### config.mk
export PLATFORM = asap7
export DESIGN_NAME = fifo_wr_arbiter
export DESIGN_NICKNAME = d
export VERILOG_FILES = /design/src/rtl/fifo_arb_pkg.sv /design/src/rtl/rr_pick.sv /design/src/rtl/fifo_wr_arbiter.sv
export SDC_FILE = /design/constraint.sdc
export NUM_CORES = 1
export LEC_CHECK = 0
export BUFFER_PORTS_ARGS = -buffer_cell BUFx2_ASAP7_75t_R
export CORE_MARGIN = 1.2
export CORE_UTILIZATION = 48
export CORNER = WC
export CTS_BUF_LIST = BUFx16f_ASAP7_75t_R
export DETAILED_ROUTE_END_ITERATION = 8
export HOLD_SLACK_MARGIN = 3.0
export PLACE_DENSITY_LB_ADDON = 0.05
export SLEW_MARGIN = 40
export SYNTH_ARGS = -nofsm -noshare
export SYNTH_HDL_FRONTEND = slang
export SYNTH_HIERARCHICAL = 1
export SYNTH_MINIMUM_KEEP_SIZE = 0
export SYNTH_SLANG_ARGS = --single-unit
### constraint.sdc
# times in ps, capacitances in fF
create_clock -name clk -period 591 [get_ports clk]
set_input_delay 29.55 -clock clk [delete_from_list [all_inputs] [get_ports clk]]
set_output_delay 29.55 -clock clk [all_outputs]
set_load 0.5 [all_outputs]
### src/rtl/fifo_arb_pkg.sv
// fifo_arb_pkg: shared types and constants for the FIFO write-port arbiter.
//   arb_state_e : arbiter FSM states (IDLE, GRANT)
//   DATA_W_DEF  : default word width (matches the 8-bit FIFO)
//   MAX_REQ     : largest supported requester count
//   STAT_W      : width of each per-requester accept counter
package fifo_arb_pkg;

  typedef enum logic {
    IDLE  = 1'b0,
    GRANT = 1'b1
  } arb_state_e;

  localparam int DATA_W_DEF = 8;
  localparam int MAX_REQ    = 8;
  localparam int STAT_W     = 16;

endpackage

### src/rtl/rr_pick.sv
// rr_pick: purely combinational round-robin picker.
// Scans req starting at index 'start' and wrapping modulo NUM_REQ; reports the
// first set bit.
// Ports:
//   req   in  NUM_REQ  request vector
//   start in  IDX_W    index with highest priority this cycle
//   found out 1        at least one request is set
//   idx   out IDX_W    winning index (0 when found=0)
module rr_pick #(
  parameter int NUM_REQ = 4,
  parameter int IDX_W   = $clog2(NUM_REQ)
) (
  input  logic [NUM_REQ-1:0] req,
  input  logic [IDX_W-1:0]   start,
  output logic               found,
  output logic [IDX_W-1:0]   idx
);

  int w_pos;

  always_comb begin
    found = 1'b0;
    idx   = '0;
    w_pos = 0;
    for (int k = 0; k < NUM_REQ; k++) begin
      // start < NUM_REQ and k < NUM_REQ, so one subtraction wraps the sum
      w_pos = int'(start) + k;
      if (w_pos >= NUM_REQ) begin
        w_pos = w_pos - NUM_REQ;
      end
      if (!found && req[IDX_W'(w_pos)]) begin
        found = 1'b1;
        idx   = IDX_W'(w_pos);
      end
    end
  end

endmodule

### src/rtl/fifo_wr_arbiter.sv
// fifo_wr_arbiter: round-robin arbiter sharing the single FIFO write port
// among NUM_REQ producers. Each grant is a burst of at most MAX_BURST words.
// The FIFO full flag stalls the burst indefinitely.
// Optional macro FIFO_WR_ARB_STATS_EN adds per-requester saturating accept
// counters on port accept_cnt.
// Ports:
//   clk, rst    clock and synchronous active-high reset
//   req         per-requester word-valid
//   req_data    flattened words, slice i = [i*DATA_W +: DATA_W]
//   gnt         one-hot accept strobe (word on slice i written this cycle)
//   fifo_full   FIFO full flag
//   write_data  FIFO write enable
//   data_input  FIFO write data
//   owner       current burst owner index
//   busy        high while in GRANT
//   accept_cnt  (stats build only) 16-bit accept counter per requester
module fifo_wr_arbiter
  import fifo_arb_pkg::*;
#(
  parameter int NUM_REQ   = 4,
  parameter int DATA_W    = DATA_W_DEF,
  parameter int MAX_BURST = 4
) (
  input  logic                        clk,
  input  logic                        rst,
  input  logic [NUM_REQ-1:0]          req,
  input  logic [NUM_REQ*DATA_W-1:0]   req_data,
  output logic [NUM_REQ-1:0]          gnt,
  input  logic                        fifo_full,
  output logic                        write_data,
  output logic [DATA_W-1:0]           data_input,
  output logic [$clog2(NUM_REQ)-1:0]  owner,
  output logic                        busy
`ifdef FIFO_WR_ARB_STATS_EN
  ,
  output logic [NUM_REQ*STAT_W-1:0]   accept_cnt
`endif
);

  localparam int IDX_W = $clog2(NUM_REQ);
  localparam int CNT_W = $clog2(MAX_BURST + 1);

  arb_state_e       r_state, w_state_next;
  logic [IDX_W-1:0] r_owner, w_owner_next;
  logic [IDX_W-1:0] r_rr_ptr, w_rr_ptr_next;
  logic [CNT_W-1:0] r_burst_cnt, w_burst_cnt_next;

  logic             w_accept;
  logic             w_owner_req;
  logic [IDX_W-1:0] w_owner_inc;
  logic [IDX_W-1:0] w_pick_start;
  logic             w_pick_found;
  logic [IDX_W-1:0] w_pick_idx;

  assign w_owner_req = req[r_owner];
  assign w_owner_inc = (r_owner == IDX_W'(NUM_REQ - 1)) ? '0 : r_owner + 1'b1;

  // In GRANT the picker only matters at burst end, where the search starts
  // just past the owner so the old owner wins only if nobody else asks.
  assign w_pick_start = (r_state == GRANT) ? w_owner_inc : r_rr_ptr;

  rr_pick #(
    .NUM_REQ (NUM_REQ),
    .IDX_W   (IDX_W)
  ) u_rr_pick (
    .req   (req),
    .start (w_pick_start),
    .found (w_pick_found),
    .idx   (w_pick_idx)
  );

  always_comb begin
    w_state_next     = r_state;
    w_owner_next     = r_owner;
    w_rr_ptr_next    = r_rr_ptr;
    w_burst_cnt_next = r_burst_cnt;
    w_accept         = 1'b0;
    busy             = 1'b0;
    case (r_state)
      IDLE: begin
        if (w_pick_found) begin
          w_state_next     = GRANT;
          w_owner_next     = w_pick_idx;
          w_burst_cnt_next = '0;
        end
      end
      GRANT: begin
        busy     = 1'b1;
        w_accept = w_owner_req & ~fifo_full;
        if (w_accept) begin
          w_burst_cnt_next = r_burst_cnt + 1'b1;
        end
        if ((w_accept && (r_burst_cnt == CNT_W'(MAX_BURST - 1))) || !w_owner_req) begin
          w_rr_ptr_next    = w_owner_inc;
          w_burst_cnt_next = '0;
          if (w_pick_found) begin
            w_owner_next = w_pick_idx;
          end else begin
            w_state_next = IDLE;
          end
        end
      end
      default: w_state_next = IDLE;
    endcase
    // Nothing may be written or advertised while reset is held, so the
    // in-flight word of an interrupted burst never reaches the FIFO.
    if (rst) begin
      w_accept = 1'b0;
      busy     = 1'b0;
    end
  end

  always_ff @(posedge clk) begin
    if (rst) begin
      r_state     <= IDLE;
      r_owner     <= '0;
      r_rr_ptr    <= '0;
      r_burst_cnt <= '0;
    end else begin
      r_state     <= w_state_next;
      r_owner     <= w_owner_next;
      r_rr_ptr    <= w_rr_ptr_next;
      r_burst_cnt <= w_burst_cnt_next;
    end
  end

  assign write_data = w_accept;
  assign data_input = w_accept ? req_data[r_owner*DATA_W +: DATA_W] : '0;
  assign owner      = r_owner;

  genvar gi;
  generate
    for (gi = 0; gi < NUM_REQ; gi++) begin : g_gnt
      assign gnt[gi] = w_accept & (r_owner == IDX_W'(gi));
    end
  endgenerate

`ifdef FIFO_WR_ARB_STATS_EN
  generate
    for (gi = 0; gi < NUM_REQ; gi++) begin : g_stats
      logic [STAT_W-1:0] r_acc;
      always_ff @(posedge clk) begin
        if (rst) begin
          r_acc <= '0;
        end else if (gnt[gi] && (r_acc != {STAT_W{1'b1}})) begin
          r_acc <= r_acc + 1'b1;
        end
      end
      assign accept_cnt[gi*STAT_W +: STAT_W] = r_acc;
    end
  endgenerate
`endif

endmodule
# Word level (Yosys, flattened, before mapping)
# Index checks and enable logic that the tools add are counted.
# classes
addsub	9
order_cmp	9
n_eq_ne	7
shifts	1
n_mux	43
bitwise_logic	7
n_reduce_logical	12
# op_table
operator	n
32-bit by 6-bit variable part select with 8-bit output	1
2-bit two-way mux	12
1-bit two-way mux	19
2-bit by 4-bit less-than comparator with 1-bit output, second input constant	4
1-bit binary-select mux with 2-bit select	5
3-bit >= comparator, second input constant	3
3-bit two-way mux	3
8-bit two-way mux	1
2-bit by 1-bit subtractor with 2-bit output, second input constant	4
2-bit by 2-bit adder with 3-bit output, second input constant	2
3-bit case mux with 2 select lines	1
1-bit AND	5
2-bit equality test, second input constant	2
1-bit logical AND	4
1-bit logical NOT	4
2-bit by 1-bit inequality test with 1-bit output, second input constant	2
2-bit case mux with 2 select lines	1
2-bit AND reduction	2
2-bit by 1-bit adder with 3-bit output, second input constant	1
3-bit by 1-bit adder with 3-bit output, second input constant	1
3-bit by 2-bit equality test with 1-bit output, second input constant	1
2-bit by 3-bit >= comparator with 1-bit output, second input constant	1
2-bit by 3-bit less-than comparator with 1-bit output, second input constant	1
3-bit by 1-bit inequality test with 1-bit output, second input constant	1
6 further kinds	7
# word_totals
regBits	8
input_bits	39
out_inout_bits	16

# Longest topological paths before layout
# Gate-level depths: netlist (run 1).
# depth
ltp_word	21
mapped_depth	9
mapped_depth_nobuf	7

# Cells and area by module
# Netlist (run 1), hierarchy kept.
# by_module_without_submodules
mod	n_inst	cells_each	area_each_um2	seq_area_each_um2
fifo_wr_arbiter	1	129	13.516	2.333
rr_pick	1	14	1.254	0.000

# Worst setup path before layout (run 1)
# Ideal clock, no wire load.
# synth_timing
kind	reg-to-reg
startpoint	reg r_owner[1], in the netlist owner[1]
endpoint	reg r_owner[1], in the netlist owner[1]
arrival_ps	467.2
required_ps	564.2
slack_ps	97.0
stages_incl_launch_ff	10
period_less_slack_ps	494.0
path_cell_list	DFFHQNx1 -> BUFx2 -> BUFx2 -> XNOR2x2 -> AOI21x1 -> OR3x1 -> OA211x2 -> AOI21x1 -> OA211x2 -> BUFx6f
# synth_via
elab_chain_cells	21
# synth_lines
item	line	source
start: declaration	fifo_wr_arbiter.sv:44	logic [IDX_W-1:0] r_owner, w_owner_next;
start signal: assignment	fifo_wr_arbiter.sv:121	r_owner <= w_owner_next;
2-bit by 1-bit adder with 2-bit output / 2-bit equality test (equally long branches)	fifo_wr_arbiter.sv:56	assign w_owner_inc = (r_owner == IDX_W'(NUM_REQ - 1)) ? '0 : r_owner + 1'b1;
2-bit two-way mux (*)	fifo_wr_arbiter.sv:56	
2-bit two-way mux (*)	fifo_wr_arbiter.sv:60	assign w_pick_start = (r_state == GRANT) ? w_owner_inc : r_rr_ptr;
via w_pick_start[1]	fifo_wr_arbiter.sv:51	logic [IDX_W-1:0] w_pick_start;
parallel branches: the longest is 14 deep, another holds 2-bit by 1-bit adder with 3-bit output	--	
2-bit two-way mux (*)	rr_pick.sv:31	if (!found && req[IDX_W'(w_pos)]) begin
via w_pick_idx[1]	fifo_wr_arbiter.sv:53	logic [IDX_W-1:0] w_pick_idx;
2-bit two-way mux (*)	fifo_wr_arbiter.sv:81, fifo_wr_arbiter.sv:96	
2-bit two-way mux	fifo_wr_arbiter.sv:93	if ((w_accept && (r_burst_cnt == CNT_W'(MAX_BURST - 1))) || !w_owner_req) begin
2-bit case mux with 2 select lines (*)	fifo_wr_arbiter.sv:79	case (r_state)
# Mark *: on every way through the listed nets, which the timed path passes. The select of a mux whose other input is x is not followed.
# A chain may end at the register's enable or synchronous reset.

# Final worst setup path (run 1)
# layout_timing
startpoint	reg r_owner[0], in the netlist owner[0]
endpoint	out data_input[3]
# layout_via
elab_chain_cells	6
# layout_lines
item	line	source
1-bit binary-select mux with 2-bit select	fifo_wr_arbiter.sv:55	assign w_owner_req = req[r_owner];
1-bit two-way mux (not written as such)	fifo_wr_arbiter.sv:55	
1-bit AND	fifo_wr_arbiter.sv:89	w_accept = w_owner_req & ~fifo_full;
1-bit two-way mux	fifo_wr_arbiter.sv:79	
1-bit two-way mux	fifo_wr_arbiter.sv:107	if (rst) begin
8-bit two-way mux (*)	fifo_wr_arbiter.sv:128	assign data_input = w_accept ? req_data[r_owner*DATA_W +: DATA_W] : '0;
end: declaration	fifo_wr_arbiter.sv:31	output logic [DATA_W-1:0] data_input,
# Every way passes the cells marked *; elsewhere a longest branch is shown, timed or not. The select of a mux whose other input is x is not followed.

==> impl_metrics.py, run 1 <==
metrics = {
    "detailed_routing": {
        "firstDrtPassIters": 4,
        "ant_nets": 0,
        "routed_wirelength_um": 369,
        "drt_iter0_markers": 31,
        "vias_per_cell": 6.320,
        "wire_per_inst_um": 1.662,
        "via_count": 1403,
        "drcViolationCount": 0,
    },
    "timing": {
        "timing.final.crit_share_pct": 82.53,
        "clock_skew_ps": 1.350,
        "setup_viol": 0,
        "tightest_slew_ps": 163.0,
        "drv_slew": 0,
        "max_freq_ghz": 2.050,
        "setup_ws_ps": 103.2,
        "timing.final.crit_period_ps": 487.8,
        "fin_tns_setup_ps": 0,
        "hold_violations": 0,
        "relSlewSlack_pct": 49.07,
        "grt_setup_unrepaired": "no",
    },
    "power": {
        "p_leak_uw": 0.2447,
        "vdd_drop_max_v": 0.002393,
        "p_per_area_mw_per_mm2": 4227,
    },
    "place": {
        "place_congestion": 0.5106,
        "place_ws_ps": 133.8,
        "dp_hpwl_um": 302.3,
        "placement.io_buffers": 54,
        "place_inst": 219,
    },
    "finish": {
        "final_nets": 225,
        "final_util_pct": 69.83,
        "area_delta_synth_final_pct": 32.28,
        "drive_above_1_share_pct": 58.15,
        "antennaDiodeCount": 0,
        "fin_cells": 222,
    },
    "global_routing": {
        "first_global_vias": 1374,
        "track_usage_pct": 7.278,
        "grt_pass1_wl_um": 575,
        "grt_max_degree": 21,
        "overflow": 0,
    },
    "logic_synthesis": {
        "synth_nets": 182,
        "yosys_most_used_dff": "DFFHQNx1",
        "synth_cells": 143,
        "yosys.cell_types.count": 25,
        "post-synth-top-area-cell": "DFFHQNx1",
        "synth.avg_cell_area_sq_um": 0.1033,
        "synth_top_area_share_pct": 15.79,
        "synth_area_leaders": "DFFHQNx1 16%, OA211x2 11%, AO21x1 11%",
        "synth_most_common_cell": "AO21x1",
        "ys_ff_latch": 8,
        "syn_area_sq_um": 14.77,
        "synth_warnings": 33,
        "async_flop_share_pct": 0,
        "seq_area_frac_synth_pct": 15.79,
        "synthTopCellsByCount": "18 x AO21x1, 17 x AND2x2, 16 x BUFx2",
    },
    "worst_hold_path": {
        "hold_class": "in2reg",
        "whs_path_depth": 2,
    },
    "worst_setup_path": {
        "arrival_ps": 458,
        "ff2ff_path_depth": 7,
        "cp-end-kind": "primary output",
        "required_ps": 561,
        "start_kind": "flip-flop",
        "path_max_fanout": 15,
        "critical_path_class": "reg2out",
    },
    "cts": {
        "clk_pin_slew_worst_paths_ps": 11,
        "clock-sinks": 8,
        "cts_resized": 0,
        "clk_path_buf_depth": 2,
        "cts_max_level": 1,
        "clk_latency_ps": 48,
        "cts_tree": "done",
        "root_buffer": "BUFx16f",
        "cts_setup_buffers": 0,
        "numCtsBuffers": 3,
        "cts_hold_buf": 0,
    },
    "floorplan": {
        "dieHeight_um": 7.947,
        "initial_utilization_pct": 52.79,
        "rows": 19,
        "fp.dieW_um": 7.947,
        "core_area_sq_um": 27.98,
        "die_area_sq_um": 63.15,
        "io_pins": 55,
    },
    "run_status": {
        "status": "finished, final reports clean",
    },
    "flow_run": {
        "timing.max_cap.violations": 0,
    },
}
-- cells by family (layout without fill, tap and decap cells) --
family	count (synthesis)	count (layout)	synth area share [%]
XOR/XNOR	1	1	1.086
AND/OR/NAND/NOR	55	55	34.06
buffers and inverters	32	73	13.82
flip-flops	8	8	15.79
AO/OA/AOI/OAI	47	47	35.24
-- metrics by stage --
step / hold slack [ps] / cell area, sq um / power (uW)
6_report: 27.80 / 19.54 / 82.59
5_1_grt: 30.64 / 19.54 / 85.23
4_1_cts: 26.83 / 19.52 / 82.74
3_5_place_dp: 78.03 / 18.56 / 48.18
3_3_place_gp: 78.03 / 18.56 / 47.62
2_1_floorplan: 43.59 / 14.77 / 42.72
-- worst max-delay path: stages (launching register included) --
cell and delay, ps:
DFFHQNx1 140, INVx2 27, OA211x2 70, OR2x2 55, NOR2x2 40, OA211x2 46, BUFx2 27
-- report_power, final --
group,internal (uW),switching [uW],total (uW),leakage (uW)
clock,27.3,7.27,34.6,0.0212
combinational,17.2,13.7,31.1,0.202
sequential,14.6,2.29,16.9,0.0219
-- path summary, 6_finish.rpt --
path,from,endpoint,slack (ps)
setup reg to reg,owner[0],owner[0],138
hold reg to reg,r_burst_cnt[2],r_burst_cnt[2],81
hold / removal,rst,r_state,28
setup / recovery,owner[0],data_input[3],103
-- metal layers --
metal	part of all wire, %	global-route usage [%]	routed length, um
M7	0	0	0
M6	0	0	0
M4	11	4.675	42
M2	34	14.33	124
M5	8.7	3.056	32
M3	46	13.72	169
-- cells in the final DEF (no fill, tap or decap), drive strengths merged --
cell type | netlist | routed
BUF | 18 | 59
AND3 | 6 | 6
XNOR2 | 1 | 1
OA21 | 2 | 2
OR5 | 1 | 1
OAI21 | 3 | 3
AOI21 | 5 | 5
AOI211 | 3 | 3
NAND3 | 1 | 1
AO21 | 18 | 18
DFFHQN | 8 | 8
NAND2 | 7 | 7
NOR2 | 4 | 4
OR4 | 4 | 4
OR3 | 6 | 6
OA211 | 14 | 14
OA31 | 1 | 1
AO32 | 1 | 1
INV | 14 | 14
OR2 | 9 | 9
AND2 | 17 | 17
-- state kept, by name (all words and copies together) (netlist names) --
register	flops
owner	2
r_rr_ptr	2
r_burst_cnt	3
r_state	1
-- cell type report --
cell class,instances,area (sq um)
multi-input cells,103,10.40
fillers,178,8.442
repair buffers,56,4.082
flip-flops and latches,8,2.333
well taps,38,1.108
clock buffers,3,0.9623
inverters,14,0.6561
Power figures use the tool's default switching activity.
==> inputs of run 2 (changes only) <==
Clock period 591 ps to 460 ps, I/O delays scaled along.
==> run 2 against run 1 <==
Die area is the same. Power increased by 31%. Core utilization rose by 2.4 points. Setup slack got worse by 81 ps. Global-route usage fell by 0.067 points. Via count is 0.71% higher. Worst hold slack worse by 7.1 ps. Sequential cell count stayed put. Count of clock-buffer cells in the layout unchanged. Sequential share of layout area down 0.40 points.
==> impl_metrics.py, run 2 (synthesis gave the netlist of run 1 again) <==
metrics = {
    "worst_setup_path": {
        "critical_path_class": "reg2out",
        "reg2reg_to": "r_burst_cnt[1]",
        "cpMaxStageDelayCell": "DFFHQNx1",
        "cp_top_family": "buffers and inverters",
        "start_kind": "flip-flop",
        "critPathMostFrequentCell": "BUFx2",
        "required_ps": 437,
        "crit_buf_inv": 4,
        "ff2ff_path_depth": 5,
        "r2r-start": "owner[0]",
        "path_max_fanout": 19,
        "cp_num_cells": 6,
        "cp-end-kind": "primary output",
        "worstPathCellList": "BUFx6f, INVx2, BUFx2, AO21x1, OA211x2, BUFx2",
        "cp_slowest_stage_delay_ps": 108,
        "r2r_slack_ps": 44,
        "arrival_ps": 414,
        "crit_start": "owner[1]",
        "cp-endpoint": "data_input[7]",
    },
    "finish": {
        "final_util_pct": 72.23,
        "antennaDiodeCount": 0,
        "fin_cells": 228,
        "largest_register_ffs": 3,
        "stdcell_area_sq_um": 20.21,
        "regMostFlops": "r_burst_cnt",
        "mostFrequentLayoutCell": "BUFx2",
        "drive_above_1_share_pct": 59.47,
        "area_delta_synth_final_pct": 36.82,
        "final_cell_mix": "60 x BUFx2, 18 x AO21x1, 17 x AND2x2",
        "final_nets": 231,
    },
    "global_routing": {
        "first_global_vias": 1364,
        "track_usage_pct": 7.210,
        "overflow": 0,
        "grt_pass1_wl_um": 572,
        "grt_max_degree": 20,
    },
    "cts": {
        "clock-sinks": 8,
        "clk_pin_slew_worst_paths_ps": 11,
        "numCtsBuffers": 3,
        "clk_latency_ps": 48,
        "cts_max_level": 1,
        "cts_tree": "done",
        "root_buffer": "BUFx16f",
        "clk_path_buf_depth": 2,
    },
    "timing": {
        "tightest_slew_ps": 95.46,
        "clock_skew_ps": 1.445,
        "relSlewSlack_pct": 70.17,
        "max_freq_ghz": 2.286,
        "timing.final.crit_share_pct": 95.08,
        "hold_violations": 0,
        "grt_setup_unrepaired": "no",
        "timing.final.crit_period_ps": 437.4,
        "drv_slew": 0,
        "setup_viol": 0,
        "setup_ws_ps": 22.65,
    },
    "floorplan": {
        "initial_utilization_pct": 52.79,
        "fp.dieW_um": 7.947,
        "die_area_sq_um": 63.15,
        "rows": 19,
        "core_area_sq_um": 27.98,
        "dieHeight_um": 7.947,
        "io_pins": 55,
    },
    "power": {
        "total_power_uw": 108.4,
        "p_switching_uw": 30.28,
        "switching_share_pct": 27.93,
        "seq_power_share_pct": 19.3,
        "vdd_drop_max_v": 0.003399,
        "combinationalPowerShare_pct": 40.6,
        "p_int_uw": 77.88,
        "p_per_area_mw_per_mm2": 5365,
        "p_leak_uw": 0.2563,
        "p_clk_share_pct": 40.1,
    },
    "detailed_routing": {
        "vias_per_cell": 6.197,
        "drt_iter0_markers": 30,
        "via_count": 1413,
        "wire_per_inst_um": 1.649,
        "ant_nets": 0,
        "drcViolationCount": 0,
        "firstDrtPassIters": 2,
        "routed_wirelength_um": 376,
    },
    "place": {
        "post_dp_cell_area_sq_um": 18.94,
        "place_inst": 224,
        "place_ws_ps": 31.12,
        "placement.io_buffers": 54,
        "place_congestion": 0.5102,
        "dp_hpwl_um": 312.3,
    },
    "flow_run": {
        "timing.max_cap.violations": 0,
    },
    "run_status": {
        "status": "finished, final reports clean",
    },
    "worst_hold_path": {
        "hold_class": "in2reg",
    },
}
-- run 2: metal layers --
| layer | routed length (um) | vias to the layer above | global-route usage (%) |
|---|---|---|---|
| M1 | - | 583 | - |
| M2 | 120 | 701 | 14.24 |
| M3 | 176 | 99 | 13.98 |
| M4 | 50 | 30 | 4.675 |
| M5 | 29 | 0 | 2.431 |
| M6 | 0 | 0 | 0 |
| M7 | 0 | - | 0 |
-- run 2: final cells by class --
cell class | count | area, sq um
Clock buffer | 3 | 0.9623
Fill cell | 171 | 7.771
Inverter | 14 | 0.6561
Multi-Input combinational cell | 104 | 10.63
Sequential cell | 8 | 2.333
Tap cell | 38 | 1.108
Timing Repair Buffer | 61 | 4.520
-- run 2: worst min path at each step --
stage               startpoint  endpoint  cells past startpoint
finish                     rst   r_state                      2
global route               rst   r_state                      2
CTS                        rst   r_state                      2
detailed placement         rst   r_state                      2
global placement           rst   r_state                      2
floorplan                  rst  owner[0]                      2
-- run 2: power groups by stage --
stage,Combinational (uW),Sequential [uW],Clock (uW)
floorplan,35.0,20.5,0
global placement,41.2,21.0,0
detailed placement,42.0,21.0,0
CTS,42.2,20.8,43.7
global route,46.4,21.0,44.8
finish,44.0,20.9,43.5
-- run 2: timing repair --
item                                    CTS  global route
hold buffers                              0             0
pin swaps                                 0             1
setup buffers                             0             0
gates cloned                              0             1
gates resized for setup                   1             5
endpoints found under the setup margin    8             8
-- run 2: per-stage QoR --
stage               hold slack (ps)  setup TNS, ps
CTS                           19.71              0
detailed placement            70.74              0
floorplan                     37.04         -10.75
finish                        20.72              0
global route                  25.66              0
global placement              69.27              0
